**config.mk**
```make
export PLATFORM = asap7
export DESIGN_NAME = toy_wb_arbiter
export DESIGN_NICKNAME = d
export VERILOG_FILES = /design/src/rtl/toy_pack.sv /design/src/rtl/toy_wb_fifo.sv /design/src/rtl/toy_wb_arbiter.sv
export SDC_FILE = /design/constraint.sdc
export NUM_CORES = 1
export LEC_CHECK = 0
export BUFFER_PORTS_ARGS = -buffer_cell BUFx3_ASAP7_75t_R
export CAP_MARGIN = 10
export CORE_ASPECT_RATIO = 0.75
export CORE_MARGIN = 1
export CORE_UTILIZATION = 54
export CORNER = TC
export DETAILED_ROUTE_END_ITERATION = 7
export GPL_ROUTABILITY_DRIVEN = 0
export GPL_TIMING_DRIVEN = 0
export PLACE_DENSITY = 0.91
export SLEW_MARGIN = 10
export SYNTH_ARGS = -nofsm -noshare
export SYNTH_HDL_FRONTEND = slang
export SYNTH_HIERARCHICAL = 1
export SYNTH_MINIMUM_KEEP_SIZE = 0
export SYNTH_SLANG_ARGS = --single-unit
```
**constraint.sdc**
```tcl
# times in ps, capacitances in fF
create_clock -name clk -period 500 [get_ports clk]
set_input_delay 25 -clock clk [delete_from_list [all_inputs] [get_ports clk]]
set_output_delay 25 -clock clk [all_outputs]
set_load 2 [all_outputs]
```
**src/rtl/toy_pack.sv**
```systemverilog
// Shared sizing constants and the writeback entry type for the toy core's
// writeback path.
package toy_pack;

    localparam int EU_NUM           = 4;
    localparam int WB_PORT_NUM      = 2;
    localparam int REG_WIDTH        = 32;
    localparam int PHY_REG_ID_WIDTH = 7;
    localparam int EU_ID_WIDTH      = $clog2(EU_NUM);
    localparam int WB_FIFO_DEPTH    = 2;

    typedef struct packed {
        logic [PHY_REG_ID_WIDTH-1:0] idx;
        logic [REG_WIDTH-1:0]        data;
    } wb_entry_t;

endpackage

```
**src/rtl/toy_wb_fifo.sv**
```systemverilog
// Small synchronous FIFO of writeback entries, one per execution unit.
// DEPTH must be a power of two so the pointers wrap naturally.
module toy_wb_fifo
    import toy_pack::*;
#(
    parameter int DEPTH = WB_FIFO_DEPTH
) (
    input  logic                         clk,
    input  logic                         rst_n,
    input  logic                         push,
    input  wb_entry_t                    push_entry,
    input  logic                         pop,
    output wb_entry_t                    head,
    output logic [$clog2(DEPTH+1)-1:0]   count,
    output logic                         full
);

    localparam int PTR_W = $clog2(DEPTH);
    localparam int CNT_W = $clog2(DEPTH + 1);

    wb_entry_t        mem [DEPTH];
    logic [PTR_W-1:0] wr_ptr;
    logic [PTR_W-1:0] rd_ptr;

    // The caller never pushes when full nor pops when empty.
    always_ff @(posedge clk or negedge rst_n) begin
        if (!rst_n) begin
            for (int i = 0; i < DEPTH; i++) begin
                mem[i] <= '0;
            end
            wr_ptr <= '0;
            rd_ptr <= '0;
            count  <= '0;
        end else begin
            if (push) begin
                mem[wr_ptr] <= push_entry;
                wr_ptr      <= wr_ptr + 1'b1;
            end
            if (pop) begin
                rd_ptr <= rd_ptr + 1'b1;
            end
            if (push && !pop) begin
                count <= count + 1'b1;
            end else if (!push && pop) begin
                count <= count - 1'b1;
            end
        end
    end

    assign head = mem[rd_ptr];
    assign full = (count == CNT_W'(DEPTH));

endmodule

```
**src/rtl/toy_wb_arbiter.sv**
```systemverilog
// Writeback arbiter: per-EU result FIFOs, round-robin grant of the register
// file write ports. Define TOY_WB_BYPASS_EN to let an empty FIFO's input bid directly.
module toy_wb_arbiter
    import toy_pack::*;
#(
    parameter int FIFO_DEPTH = WB_FIFO_DEPTH
) (
    input  logic                        clk,
    input  logic                        rst_n,
    input  logic [EU_NUM-1:0]           v_eu_wb_vld,
    output logic [EU_NUM-1:0]           v_eu_wb_rdy,
    input  logic [PHY_REG_ID_WIDTH-1:0] v_eu_wb_idx    [EU_NUM],
    input  logic [REG_WIDTH-1:0]        v_eu_wb_data   [EU_NUM],
    output logic [WB_PORT_NUM-1:0]      v_wr_port_en,
    output logic [PHY_REG_ID_WIDTH-1:0] v_wr_port_idx  [WB_PORT_NUM],
    output logic [REG_WIDTH-1:0]        v_wr_port_data [WB_PORT_NUM],
    output logic [EU_NUM-1:0]           v_wr_reg_vld,
    output logic [REG_WIDTH-1:0]        v_wr_reg_data  [EU_NUM]
);

    localparam int CNT_W = $clog2(FIFO_DEPTH + 1);

    wb_entry_t              in_entry   [EU_NUM];
    wb_entry_t              fifo_head  [EU_NUM];
    wb_entry_t              cand_entry [EU_NUM];
    logic [CNT_W-1:0]       fifo_count [EU_NUM];
    logic [EU_NUM-1:0]      fifo_full;
    logic [EU_NUM-1:0]      fifo_empty;
    logic [EU_NUM-1:0]      fifo_push;
    logic [EU_NUM-1:0]      fifo_pop;
    logic [EU_NUM-1:0]      cand_vld;
    logic [EU_NUM-1:0]      eu_grant;
    logic [EU_NUM-1:0]      eu_take;
    logic [WB_PORT_NUM-1:0] grant_port_en;
    logic [EU_ID_WIDTH-1:0] grant_port_eu [WB_PORT_NUM];
    logic [EU_ID_WIDTH-1:0] rr_ptr;
    logic [EU_ID_WIDTH-1:0] rr_next;
    logic [EU_ID_WIDTH-1:0] scan_eu;
    logic [EU_ID_WIDTH-1:0] last_eu;
    int                     used_ports;

    for (genvar g = 0; g < EU_NUM; g++) begin : g_fifo
        toy_wb_fifo #(
            .DEPTH (FIFO_DEPTH)
        ) u_fifo (
            .clk        (clk),
            .rst_n      (rst_n),
            .push       (fifo_push[g]),
            .push_entry (in_entry[g]),
            .pop        (fifo_pop[g]),
            .head       (fifo_head[g]),
            .count      (fifo_count[g]),
            .full       (fifo_full[g])
        );
        assign fifo_empty[g]  = (fifo_count[g] == '0);
        assign v_eu_wb_rdy[g] = rst_n & ~fifo_full[g];
    end

    // Each EU bids with its FIFO head, or with its raw input when bypass is
    // built in and nothing is queued ahead of it.
    always_comb begin
        for (int i = 0; i < EU_NUM; i++) begin
            in_entry[i] = '{idx: v_eu_wb_idx[i], data: v_eu_wb_data[i]};
`ifdef TOY_WB_BYPASS_EN
            cand_vld[i]   = ~fifo_empty[i] | v_eu_wb_vld[i];
            cand_entry[i] = fifo_empty[i] ? in_entry[i] : fifo_head[i];
`else
            cand_vld[i]   = ~fifo_empty[i];
            cand_entry[i] = fifo_head[i];
`endif
        end
    end

    // Zero-index results are dropped wherever they sit in the scan, so they
    // never hold up the EU behind them or use up a port.
    always_comb begin
        eu_grant      = '0;
        eu_take       = '0;
        grant_port_en = '0;
        for (int p = 0; p < WB_PORT_NUM; p++) begin
            grant_port_eu[p] = '0;
        end
        used_ports = 0;
        last_eu    = '0;
        scan_eu    = '0;
        for (int k = 0; k < EU_NUM; k++) begin
            scan_eu = EU_ID_WIDTH'((int'(rr_ptr) + k) % EU_NUM);
            if (cand_vld[scan_eu]) begin
                if (cand_entry[scan_eu].idx == '0) begin
                    eu_take[scan_eu] = 1'b1;
                end else if (used_ports < WB_PORT_NUM) begin
                    eu_grant[scan_eu]         = 1'b1;
                    eu_take[scan_eu]          = 1'b1;
                    grant_port_en[used_ports] = 1'b1;
                    grant_port_eu[used_ports] = scan_eu;
                    used_ports                = used_ports + 1;
                    last_eu                   = scan_eu;
                end
            end
        end
        rr_next = grant_port_en[0] ? EU_ID_WIDTH'((int'(last_eu) + 1) % EU_NUM) : rr_ptr;
    end

    // An input consumed straight from the bypass path is never queued.
    always_comb begin
        for (int i = 0; i < EU_NUM; i++) begin
            fifo_pop[i]  = eu_take[i] & ~fifo_empty[i];
            fifo_push[i] = v_eu_wb_vld[i] & v_eu_wb_rdy[i] & ~(eu_take[i] & fifo_empty[i]);
        end
    end

    always_ff @(posedge clk or negedge rst_n) begin
        if (!rst_n) begin
            rr_ptr <= '0;
        end else begin
            rr_ptr <= rr_next;
        end
    end

    // Idle ports and EUs keep their last data so the forward stage sees stable values.
    always_ff @(posedge clk or negedge rst_n) begin
        if (!rst_n) begin
            v_wr_port_en <= '0;
            v_wr_reg_vld <= '0;
            for (int p = 0; p < WB_PORT_NUM; p++) begin
                v_wr_port_idx[p]  <= '0;
                v_wr_port_data[p] <= '0;
            end
            for (int i = 0; i < EU_NUM; i++) begin
                v_wr_reg_data[i] <= '0;
            end
        end else begin
            v_wr_port_en <= grant_port_en;
            v_wr_reg_vld <= eu_grant;
            for (int p = 0; p < WB_PORT_NUM; p++) begin
                if (grant_port_en[p]) begin
                    v_wr_port_idx[p]  <= cand_entry[grant_port_eu[p]].idx;
                    v_wr_port_data[p] <= cand_entry[grant_port_eu[p]].data;
                end
            end
            for (int i = 0; i < EU_NUM; i++) begin
                if (eu_grant[i]) begin
                    v_wr_reg_data[i] <= cand_entry[i].data;
                end
            end
        end
    end

endmodule

```
==> results of run 1 <==
routing by layer:
layer  track usage (%)  vias up  share of wire, %
M6             0.02042       14              0.30
M3               38.31     7036                46
M4               8.453     1416                22
M1                   -    12860                 -
M7              0.1041        -              0.21
M5               6.634       86               8.4
M2               39.61    20820                22
flip-flops by register name (all words and copies together) (netlist names):
name	flops
g_fifo.u_fifo/wr_ptr	4
v_wr_port_data	64
g_fifo.u_fifo/rd_ptr	4
rr_ptr	2
v_wr_reg_vld	4
v_wr_port_en	2
g_fifo.u_fifo/count	8
v_wr_port_idx	14
v_wr_reg_data	128
g_fifo.u_fifo/mem	312
cells in the final DEF (no fill, tap or decap), types with 16 or more instances in the layout:
master / instances
AO221x1_ASAP7_75t_R: 41
OA211x2_ASAP7_75t_R: 50
NOR2x1_ASAP7_75t_R: 230
AND2x2_ASAP7_75t_R: 52
DFFASRHQNx1_ASAP7_75t_R: 542
NAND2x2_ASAP7_75t_R: 16
BUFx16f_ASAP7_75t_R: 26
BUFx6f_ASAP7_75t_R: 107
AND2x4_ASAP7_75t_R: 50
AO21x1_ASAP7_75t_R: 413
INVx1_ASAP7_75t_R: 388
OR4x1_ASAP7_75t_R: 18
OA21x2_ASAP7_75t_R: 167
AOI21x1_ASAP7_75t_R: 42
AOI221x1_ASAP7_75t_R: 39
TIEHIx1_ASAP7_75t_R: 542
BUFx2_ASAP7_75t_R: 711
AND4x1_ASAP7_75t_R: 44
XNOR2x2_ASAP7_75t_R: 18
AO21x2_ASAP7_75t_R: 82
NAND2x1_ASAP7_75t_R: 197
BUFx3_ASAP7_75t_R: 490
AOI211x1_ASAP7_75t_R: 40
BUFx12f_ASAP7_75t_R: 85
AND3x1_ASAP7_75t_R: 202
NOR2x2_ASAP7_75t_R: 60
critical path: cells and delay by family:
family | cells | cell delay [ps]
AND/OR/NAND/NOR | 1 | 90
buffers and inverters | 9 | 247
logic make-up (layout without fill, tap and decap cells):
kind of cell / Yosys count / after routing / synth area share [%]
buf+inv: 633 / 1859 / 9.573
other cells: 5 / 542 / 0.05116
simple gates: 903 / 903 / 18.90
compound gates: 897 / 897 / 22.67
xor+xnor: 19 / 19 / 0.7128
fa+ha+maj: 1 / 1 / 0.03069
flops: 542 / 542 / 48.06
repair_timing:
action / in CTS / in global routing
setup buffers: 95 / 33
cloned: 15 / 18
setup endpoints to repair: 219 / 222
hold buffers: 637 / 2
endpoints found under the hold margin: 428 / 2
pin swaps: 64 / 71
worst max path at each step:
| stage | to | slack, ps |
|---|---|---|
| floorplan | v_wr_port_data[10]$_DFFE_PN0P_ | -2 |
| global placement | g_fifo[3].u_fifo/mem[74]$_DFFE_PN0P_ | -619 |
| detailed placement | v_wr_port_data[25]$_DFFE_PN0P_ | -62 |
| CTS | v_wr_port_idx[6]$_DFFE_PN0P_ | -22 |
| global route | v_wr_port_data[3]$_DFFE_PN0P_ | -70 |
| finish | v_eu_wb_rdy[3] | -86 |
per-stage QoR:
step / area [um^2] / hold WS [ps] / TNS, ps
after floorplan: 451.2 / 3.837 / -32.58
after CTS: 572.5 / 0.0006106 / -1012
after global routing: 589.9 / -0.9355 / -10554
after global placement: 490.7 / 49.28 / -295579
final: 589.9 / 0.6983 / -20184
after detailed placement: 493.0 / 49.47 / -9082
cells in the mapped netlist (2+ instances only):
cell type,instances,area (um^2)
DFFASRHQNx1_ASAP7_75t_R,542,205.5
AO21x1_ASAP7_75t_R,414,36.22
INVx1_ASAP7_75t_R,388,16.97
NOR2x1_ASAP7_75t_R,290,25.37
NAND2x1_ASAP7_75t_R,209,18.28
AND3x1_ASAP7_75t_R,203,17.76
OA21x2_ASAP7_75t_R,167,17.04
BUFx2_ASAP7_75t_R,136,9.914
AND2x2_ASAP7_75t_R,98,8.573
AO21x2_ASAP7_75t_R,81,8.267
OA211x2_ASAP7_75t_R,50,5.832
AND4x1_ASAP7_75t_R,44,4.491
AO221x1_ASAP7_75t_R,42,6.124
AOI21x1_ASAP7_75t_R,42,4.899
AOI211x1_ASAP7_75t_R,40,6.998
AOI221x1_ASAP7_75t_R,39,7.961
BUFx3_ASAP7_75t_R,38,3.324
BUFx6f_ASAP7_75t_R,34,4.957
OR4x1_ASAP7_75t_R,18,1.837
XNOR2x2_ASAP7_75t_R,18,2.887
BUFx12f_ASAP7_75t_R,14,3.674
OR3x1_ASAP7_75t_R,13,1.137
BUFx4f_ASAP7_75t_R,12,1.400
OR2x2_ASAP7_75t_R,12,1.050
INVx2_ASAP7_75t_R,8,0.4666
AO211x2_ASAP7_75t_R,5,1.166
TIEHIx1_ASAP7_75t_R,5,0.2187
AND2x4_ASAP7_75t_R,4,0.5832
AO32x1_ASAP7_75t_R,4,0.4666
NAND2x2_ASAP7_75t_R,4,0.5832
AOI22x1_ASAP7_75t_R,3,0.4374
INVx3_ASAP7_75t_R,3,0.2187
OAI21x1_ASAP7_75t_R,3,0.3499
OR5x1_ASAP7_75t_R,3,0.3499
AND3x2_ASAP7_75t_R,2,0.2041
OA22x2_ASAP7_75t_R,2,0.2916
OA33x2_ASAP7_75t_R,2,0.2916
cell type report:
class,count,area [um^2]
tie cells,542,23.71
multi-input cells,1820,188.1
well taps,223,6.503
repair buffers,1181,102.5
plain buffers,229,33.91
fillers,2382,189.9
inverters,399,17.67
clock inverters,10,1.371
clock buffers,40,10.70
flip-flops and latches,542,205.5
==> results.toml, run 1 <==
[timing]
fin_crit_share_pct = 117.3
worst_pin_slew_ps = 471.5
period_minus_slack_ps = 586.5
finalClockSkew_ps = 13.71
timing.max_slew.rel_slack_pct = -47.34
setup_viol_count_final = 384
maxSlewViolCount = 117
max_freq_ghz = 1.705
grt_setup_unrepaired = "true"
hold_violations = 0
postLayoutSetupSlackWorst_ps = -86.48

[die]
floorplan.core_area_um2 = 779.9
die_w_um = 34.49
initial_core_util_pct = 54.82
die_height_um = 26.37
std_cell_rows = 89
design.portCount = 378
area_enclosed_by_the_die_boundary_um2 = 909.4

[routing]
drc = 0
routed_vias = 42220
detail_route.wl_per_cell_um = 3.371
dr_wl_m4_mm = 3.760
drt_first_iter_violations = 1510
wl_m2_mm = 3.757
ant_nets = 0
finalWirelength_mm = 16.81
drt_first_pass_iters = 8
avgViaCountPerCell = 8.468
routed-wl-m3_mm = 7.785

[setup_path]
critPathRequiredTime_ps = 475
critPathArrivalTime_ps = 561
path_class = "in2out"
worst_setup_path_startpoint = "rst_n"
timing.rr.end = "v_wr_port_data[0]$_DFFE_PN0P_"
worst_path_largest_cell_delay_ps = 90
crit_path_top_delay_cell = "AND2x2_ASAP7_75t_R"
ff2ff_setup_slack_ps = -73
worst-r2r-cell-count = 16
critPathLaunchType = "primary input"
end_kind = "output port"
cp_cell_sequence = "BUFx2 -> BUFx2 -> BUFx2 -> BUFx12 -> BUFx2 -> BUFx24 -> BUFx24 -> BUFx24 -> AND2x2 -> BUFx3"
startpoint_of_the_worst_register_to_register_path = "g_fifo[3].u_fifo/rd_ptr$_DFFE_PN0P_"
cp_max_fo = 135
worst_path_most_repeated_cell = "BUFx2_ASAP7_75t_R"

[placement]
place_ws_ps = -62.45
placedCellCount = 4142
port_buffers = 377
dp.final_hpwl_mm = 9.429

[finish]
layout-drive-gt1-share_pct = 41.99
diodes = 0
final_core_util_pct = 75.64
final_net_count = 4905
post_route_non_filler_standard_cell_count = 4986
syn_to_final_growth_pct = 37.99

[global_route]
globalRouteOverflowTotal = 0
grt_max_degree = 136
gr-usage-all-layers_pct = 18.87
grt_first_pass_wirelength_mm = 21.26
vias_in_the_first_global_route = 35060

[min_path]
worst_hold_startpoint = "v_eu_wb_idx[22]"
min-delay-path-class = "in2reg"
holdPathEnd = "g_fifo[0].u_fifo/mem[33]$_DFFE_PN0P_"
whs_path_depth = 6

[synthesis]
postSynthAreaPerCell_um2 = 0.1425
postSynth.topFlopCell = "DFFASRHQNx1_ASAP7_75t_R"
yosys.cell_types.count = 45
post_synth_instance_area_um2 = 427.5
post_synthesis_instance_total = 3000
ys_seq_elements = 542
synth_seq_area_share_pct = 48.06
yosys_synthesis_warning_count = 36
async_flop_share_pct = 100.0

[outcome]
failing_checks = "slew limit, setup timing"
run_status = "finished with violations"

[flow_run]
max_cap_violations = 0

[cts]
clock_tree.htree_level_count = 1
cts-root-buf = "BUFx8_ASAP7_75t_R"
cts_sinks = 542
clock_tree_from_tritoncts = "built"
clk_path_buf_depth = 3
worst_skew_pair.late_latency_ps = 108
clk_pin_slew_worst_paths_ps = 24
cts-buffers-inserted = 28
Power of run 1 is left out: the tool's default activity adds up to more than one toggle a clock period on the data nets, which glitch-free logic cannot reach.
==> run 2: changes to the inputs <==
--- a/config.mk
+++ b/config.mk
@@ -15,7 +15,8 @@
 export GPL_ROUTABILITY_DRIVEN = 0
 export GPL_TIMING_DRIVEN = 0
 export PLACE_DENSITY = 0.91
-export SLEW_MARGIN = 10
+export REMOVE_ABC_BUFFERS = 1
+export SLEW_MARGIN = 20
 export SYNTH_ARGS = -nofsm -noshare
 export SYNTH_HDL_FRONTEND = slang
 export SYNTH_HIERARCHICAL = 1
==> run 2 against run 1 <==
  * The run ends with setup timing unresolved
  * Clock-buffer cell count rose by 3
  * Via count fell by 5.8%
  * Routed wire length fell by 10%
  * Register-to-register slack got worse by 10 ps
  * Highest routed layer unchanged
==> results.toml, run 2 (synthesis results as in run 1) <==
[outcome]
run_status = "finished with violations"
failing_checks = "setup timing"

[die]
area_enclosed_by_the_die_boundary_um2 = 909.4
initial_core_util_pct = 54.82
std_cell_rows = 89
die_height_um = 26.37
die_w_um = 34.49
design.portCount = 378
floorplan.core_area_um2 = 779.9

[routing]
drt_first_iter_violations = 1088
routed_vias = 39780
drt_first_pass_iters = 5
drc = 0
wl_m2_mm = 3.792
routed-wl-m3_mm = 7.772
ant_nets = 0
maxUsedRoutingLayer = "M7"
avgViaCountPerCell = 7.990
dr_wl_m4_mm = 2.750
finalWirelength_mm = 15.11
detail_route.wl_per_cell_um = 3.034

[setup_path]
startpoint_of_the_worst_register_to_register_path = "g_fifo[0].u_fifo/rd_ptr$_DFFE_PN0P_"
critPathArrivalTime_ps = 665
timing.rr.end = "v_wr_port_data[31]$_DFFE_PN0P_"
cp_cell_sequence = "BUFx6f -> BUFx6f -> OA21x2 -> OR4x1 -> OR5x1 -> OA21x2 -> AOI21x1 -> BUFx3 -> AND2x4 -> AO21x1 -> AOI221x1 -> BUFx6f -> BUFx12f -> NAND2x2 -> BUFx6f -> BUFx12f -> BUFx12f -> OA211x2"
critPathRequiredTime_ps = 582
worst_path_largest_cell_delay_ps = 68
worst-r2r-cell-count = 18
ff2ff_setup_slack_ps = -83
critPathLaunchType = "flop"
cp_max_fo = 7
worst_path_most_repeated_cell = "BUFx6f_ASAP7_75t_R"
end_kind = "flop"
crit_path_top_delay_cell = "DFFASRHQNx1_ASAP7_75t_R"
path_class = "reg2reg"

[flow_run]
max_cap_violations = 0

[finish]
seq_cell_area_um2 = 205.5
diodes = 0
largest_reg_flops = 312
layout-drive-gt1-share_pct = 42.37
filler_cell_count = 2698
top_library_cells_by_usage_in_the_layout_fill_and_taps_aside = "691 x BUFx2_ASAP7_75t_R, 542 x DFFASRHQNx1_ASAP7_75t_R, 542 x TIEHIx1_ASAP7_75t_R"
multiInputGateArea_um2 = 190.9
most_common_library_cell_in_the_layout_ignoring_fill_and_taps = "BUFx2_ASAP7_75t_R"
final_net_count = 4897
syn_to_final_growth_pct = 39.16
layout_top_registers = "g_fifo.u_fifo/mem x312, v_wr_reg_data x128, v_wr_port_data x64"
largest-register = "g_fifo.u_fifo/mem"

[timing]
hold_violations = 0
fin_crit_share_pct = 116.7
maxSlewViolCount = 0
finalClockSkew_ps = 14.12
period_minus_slack_ps = 583.3
grt_setup_unrepaired = "true"
postLayoutSetupSlackWorst_ps = -83.26
max_freq_ghz = 1.715
timing.max_slew.rel_slack_pct = 6.803
setup_viol_count_final = 301
worst_pin_slew_ps = 298.2

[min_path]
holdPathEnd = "g_fifo[0].u_fifo/mem[77]$_DFFE_PN0P_"
min-delay-path-class = "in2reg"
whs_path_depth = 6
worst_hold_startpoint = "v_eu_wb_idx[27]"

[cts]
cts_sinks = 542
clock_tree_from_tritoncts = "built"
clk_path_buf_depth = 3
cts-buffers-inserted = 28
worst_skew_pair.late_latency_ps = 108
cts-root-buf = "BUFx8_ASAP7_75t_R"
clk_pin_slew_worst_paths_ps = 20
clock_tree.htree_level_count = 1

[placement]
port_buffers = 377
dp.final_hpwl_mm = 7.940
place_ws_ps = -264.2

[global_route]
gr-usage-all-layers_pct = 18.09
grt_first_pass_wirelength_mm = 20.61
globalRouteOverflowTotal = 0
vias_in_the_first_global_route = 35410
grt_max_degree = 111
run 2: stage by stage:
step / util (%) / setup TNS (ps) / area (um^2) / hold WS, ps / std cells
6_report: 76.28 / -11442 / 594.9 / 4.012 / 4979
5_1_grt: 76.28 / -12041 / 594.9 / -2.913 / 4979
4_1_cts: 74.53 / -3216 / 581.2 / 0.005482 / 4908
3_3_place_gp: 59.91 / -492156 / 467.2 / 49.20 / 3903
3_5_place_dp: 62.40 / -43607 / 486.6 / 34.71 / 4008
2_1_floorplan: - / -90592 / 427.7 / 3.837 / 3303
run 2: cell type report:
class | instances | share of cell area, %
Sequential cell | 542 | 34.54
Multi-Input combinational cell | 1835 | 32.10
Timing Repair Buffer | 1387 | 23.28
Tie cell | 542 | 3.985
Inverter | 399 | 2.975
Clock buffer | 43 | 1.865
Tap cell | 223 | 1.093
Clock inverter | 8 | 0.1716
run 2: routing by layer:
| layer | vias to the layer above | global-route usage, % |
|---|---|---|
| M7 | - | 0 |
| M6 | 2 | 0 |
| M5 | 40 | 4.941 |
| M4 | 724 | 5.874 |
| M3 | 5177 | 39.53 |
| M2 | 20980 | 37.99 |
| M1 | 12860 | - |
run 2: how the worst max path moves through the flow:
stage	cells after the start	end	startpoint
after global routing	18	v_wr_port_data[10]$_DFFE_PN0P_	g_fifo[0].u_fifo/rd_ptr$_DFFE_PN0P_
after CTS	18	v_wr_port_data[25]$_DFFE_PN0P_	g_fifo[0].u_fifo/rd_ptr$_DFFE_PN0P_
after detailed placement	14	v_wr_port_idx[4]$_DFFE_PN0P_	rr_ptr[0]$_DFFE_PN0P_
final	18	v_wr_port_data[31]$_DFFE_PN0P_	g_fifo[0].u_fifo/rd_ptr$_DFFE_PN0P_
after floorplan	9	v_wr_port_idx[4]$_DFFE_PN0P_	g_fifo[0].u_fifo/rd_ptr$_DFFE_PN0P_
after global placement	4	g_fifo[0].u_fifo/mem[76]$_DFFE_PN0P_	rst_n
run 2: worst max-delay path: cells and delay by family (launching register included):
family / cells / cell delay, ps
buffers and inverters: 8 / 190
AND/OR/NAND/NOR: 4 / 126
flip-flops: 1 / 68
AO/OA/AOI/OAI: 6 / 155
run 2: timing repair:
item / CTS / global route
hold endpoints to repair: 504 / 45
hold buffers: 677 / 13
pin swaps: 70 / 55
setup buffers: 128 / 45
gates cloned: 47 / 20
endpoints found under the setup margin: 226 / 475
Power of run 2 is left out for the same reason.
==> run 3: changes to the inputs <==
--- a/config.mk
+++ b/config.mk
@@ -9,12 +9,13 @@
 export CAP_MARGIN = 10
 export CORE_ASPECT_RATIO = 0.75
 export CORE_MARGIN = 1
-export CORE_UTILIZATION = 54
+export CORE_UTILIZATION = 55
 export CORNER = TC
+export CTS_BUF_LIST = BUFx4_ASAP7_75t_R
 export DETAILED_ROUTE_END_ITERATION = 7
 export GPL_ROUTABILITY_DRIVEN = 0
 export GPL_TIMING_DRIVEN = 0
-export PLACE_DENSITY = 0.91
+export PLACE_DENSITY = 0.92
 export REMOVE_ABC_BUFFERS = 1
 export SLEW_MARGIN = 20
 export SYNTH_ARGS = -nofsm -noshare
==> run 3 against run 2 <==
  * The flow still finishes with violations (setup timing)
  * Die area down 1.7%
  * Sequential share of layout area down 0.12 points
  * Fmax up 1.1%
  * Clock skew down 1.5 ps
  * Final cell count up 4.8%
  * Worst setup slack better by 6.4 ps
  * Hold slack better by 5.6 ps
  * First-iteration DRC count up 8.1%
  * Flip-flop and latch count unchanged
  * Core utilization up 1.0 points
  * Routed wire length up 1.4%
  * Via count up 2.1%
  * Critical path type unchanged
  * Highest routed layer unchanged
==> results.toml, run 3 (synthesis results as in run 1) <==
[setup_path]
cp_cell_sequence = "BUFx6f -> NAND2x1 -> OA21x2 -> OR4x1 -> OA33x2 -> OR3x1 -> AND3x4 -> OA211x2 -> AOI22x1 -> BUFx6f -> BUFx12f -> BUFx12f -> BUFx12f -> BUFx12f -> AND4x1 -> AO21x1 -> OA211x2"
worst_path_largest_cell_delay_ps = 77
worst_path_most_repeated_cell = "BUFx12f_ASAP7_75t_R"
critical-path-top-delay-family = "compound AO/OA/AOI/OAI gates"
startpoint_of_the_worst_register_to_register_path = "g_fifo[1].u_fifo/rd_ptr$_DFFE_PN0P_"
crit_path_top_delay_cell = "DFFASRHQNx1_ASAP7_75t_R"
path_buf_inv = 6
cp_max_fo = 15
end_kind = "flop"
worst-r2r-cell-count = 17
critPathArrivalTime_ps = 672
ff2ff_setup_slack_ps = -77
critPathLaunchType = "flop"
timing.rr.end = "v_wr_port_data[5]$_DFFE_PN0P_"
cp.depth = 17
critPathRequiredTime_ps = 595
path_class = "reg2reg"

[routing]
drt_first_iter_violations = 1176
maxUsedRoutingLayer = "M7"
drc = 0
ant_nets = 0
routed_vias = 40630
detail_route.wl_per_cell_um = 2.938
wl_m2_mm = 3.744
drt_first_pass_iters = 4
routed-wl-m3_mm = 7.811
avgViaCountPerCell = 7.789
finalWirelength_mm = 15.33
dr_wl_m4_mm = 2.743

[timing]
maxSlewViolCount = 0
setup_viol_count_final = 342
worst_pin_slew_ps = 263.3
grt_setup_unrepaired = "true"
postLayoutSetupSlackWorst_ps = -76.91
final.hold.worst_slack_ps = 9.593
period_minus_slack_ps = 576.9
fin_crit_share_pct = 115.4
timing.max_slew.rel_slack_pct = 17.72
hold_violations = 0
max_freq_ghz = 1.733
finalClockSkew_ps = 12.63

[min_path]
worst_hold_startpoint = "v_eu_wb_data[74]"
whs_path_depth = 7
holdPathEnd = "g_fifo[1].u_fifo/mem[10]$_DFFE_PN0P_"
min-delay-path-class = "in2reg"

[outcome]
failing_checks = "setup timing"
run_status = "finished with violations"

[cts]
cts-root-buf = "BUFx4_ASAP7_75t_R"
clock_tree_from_tritoncts = "built"
clock_tree.htree_level_count = 3
cts-buffers-inserted = 91
clk_path_buf_depth = 3
worst_skew_pair.late_latency_ps = 118
cts_sinks = 542
clk_pin_slew_worst_paths_ps = 20

[global_route]
grt_first_pass_wirelength_mm = 20.47
grt_max_degree = 111
globalRouteOverflowTotal = 0
gr-usage-all-layers_pct = 18.52
vias_in_the_first_global_route = 36000

[finish]
final_net_count = 5091
layout-drive-gt1-share_pct = 44.46
most_common_library_cell_in_the_layout_ignoring_fill_and_taps = "BUFx2_ASAP7_75t_R"
largest_reg_flops = 312
top_library_cells_by_usage_in_the_layout_fill_and_taps_aside = "820 x BUFx2_ASAP7_75t_R, 542 x DFFASRHQNx1_ASAP7_75t_R, 542 x TIEHIx1_ASAP7_75t_R"
largest-register = "g_fifo.u_fifo/mem"
diodes = 0
layout_top_registers = "g_fifo.u_fifo/mem x312, v_wr_reg_data x128, v_wr_port_data x64"
syn_to_final_growth_pct = 39.63

[placement]
dp.final_hpwl_mm = 7.732
port_buffers = 377

[die]
area_enclosed_by_the_die_boundary_um2 = 893.9
floorplan.core_area_um2 = 772.1
die_w_um = 34.19
die_height_um = 26.14
initial_core_util_pct = 55.37
design.portCount = 378
std_cell_rows = 89

[flow_run]
max_cap_violations = 0
## run 3: layout make-up
class,instances,area (um^2)
flip-flops and latches,542,205.5
multi-input cells,1825,185.9
fillers,2679,175.2
repair buffers,1528,142.7
tie cells,542,23.71
inverters,399,17.67
clock buffers,132,13.47
well taps,223,6.503
clock inverters,25,1.502
## run 3: worst min-delay path, stage by stage
cell	delay, ps
BUFx2_ASAP7_75t_R	15
BUFx2_ASAP7_75t_R	17
BUFx2_ASAP7_75t_R	18
BUFx3_ASAP7_75t_R	16
BUFx2_ASAP7_75t_R	18
AND3x1_ASAP7_75t_R	16
AO21x1_ASAP7_75t_R	18
## run 3: through the flow
step	area (um^2)	setup TNS [ps]	utilization, %	std cells	setup WS (ps)
2_1_floorplan	427.7	-90592	-	3303	-511.7
3_3_place_gp	467.2	-486651	60.51	3903	-820.0
3_5_place_dp	486.1	-37972	62.96	4003	-253.4
4_1_cts	577.4	-3606	74.79	5093	-50.49
5_1_grt	596.9	-12935	77.31	5216	-80.00
6_report	596.9	-12167	77.31	5216	-76.91
## run 3: how the worst max path moves through the flow
| stage | startpoint | endpoint | slack, ps |
|---|---|---|---|
| floorplan | g_fifo[0].u_fifo/rd_ptr$_DFFE_PN0P_ | v_wr_port_idx[4]$_DFFE_PN0P_ | -512 |
| global placement | rst_n | g_fifo[3].u_fifo/mem[62]$_DFFE_PN0P_ | -820 |
| detailed placement | g_fifo[1].u_fifo/rd_ptr$_DFFE_PN0P_ | v_wr_port_idx[6]$_DFFE_PN0P_ | -253 |
| CTS | g_fifo[2].u_fifo/rd_ptr$_DFFE_PN0P_ | v_wr_port_data[4]$_DFFE_PN0P_ | -50 |
| global route | g_fifo[1].u_fifo/rd_ptr$_DFFE_PN0P_ | v_wr_port_data[49]$_DFFE_PN0P_ | -80 |
| finish | g_fifo[1].u_fifo/rd_ptr$_DFFE_PN0P_ | v_wr_port_data[5]$_DFFE_PN0P_ | -77 |
## run 3: layer usage
layer,track usage (%),vias up
M3,39.79,5220
M2,36.92,21090
M5,6.783,58
M1,-,13290
M7,0.3472,-
M6,0.006994,12
M4,7.098,963
## run 3: repair_timing
item                                    CTS  global route
setup buffers                           108            92
endpoints found under the setup margin  226           326
hold endpoints to repair                636            20
hold buffers                            811            11
cloned                                   19            28
pin swaps                                59            59
Power of run 3 is left out for the same reason.
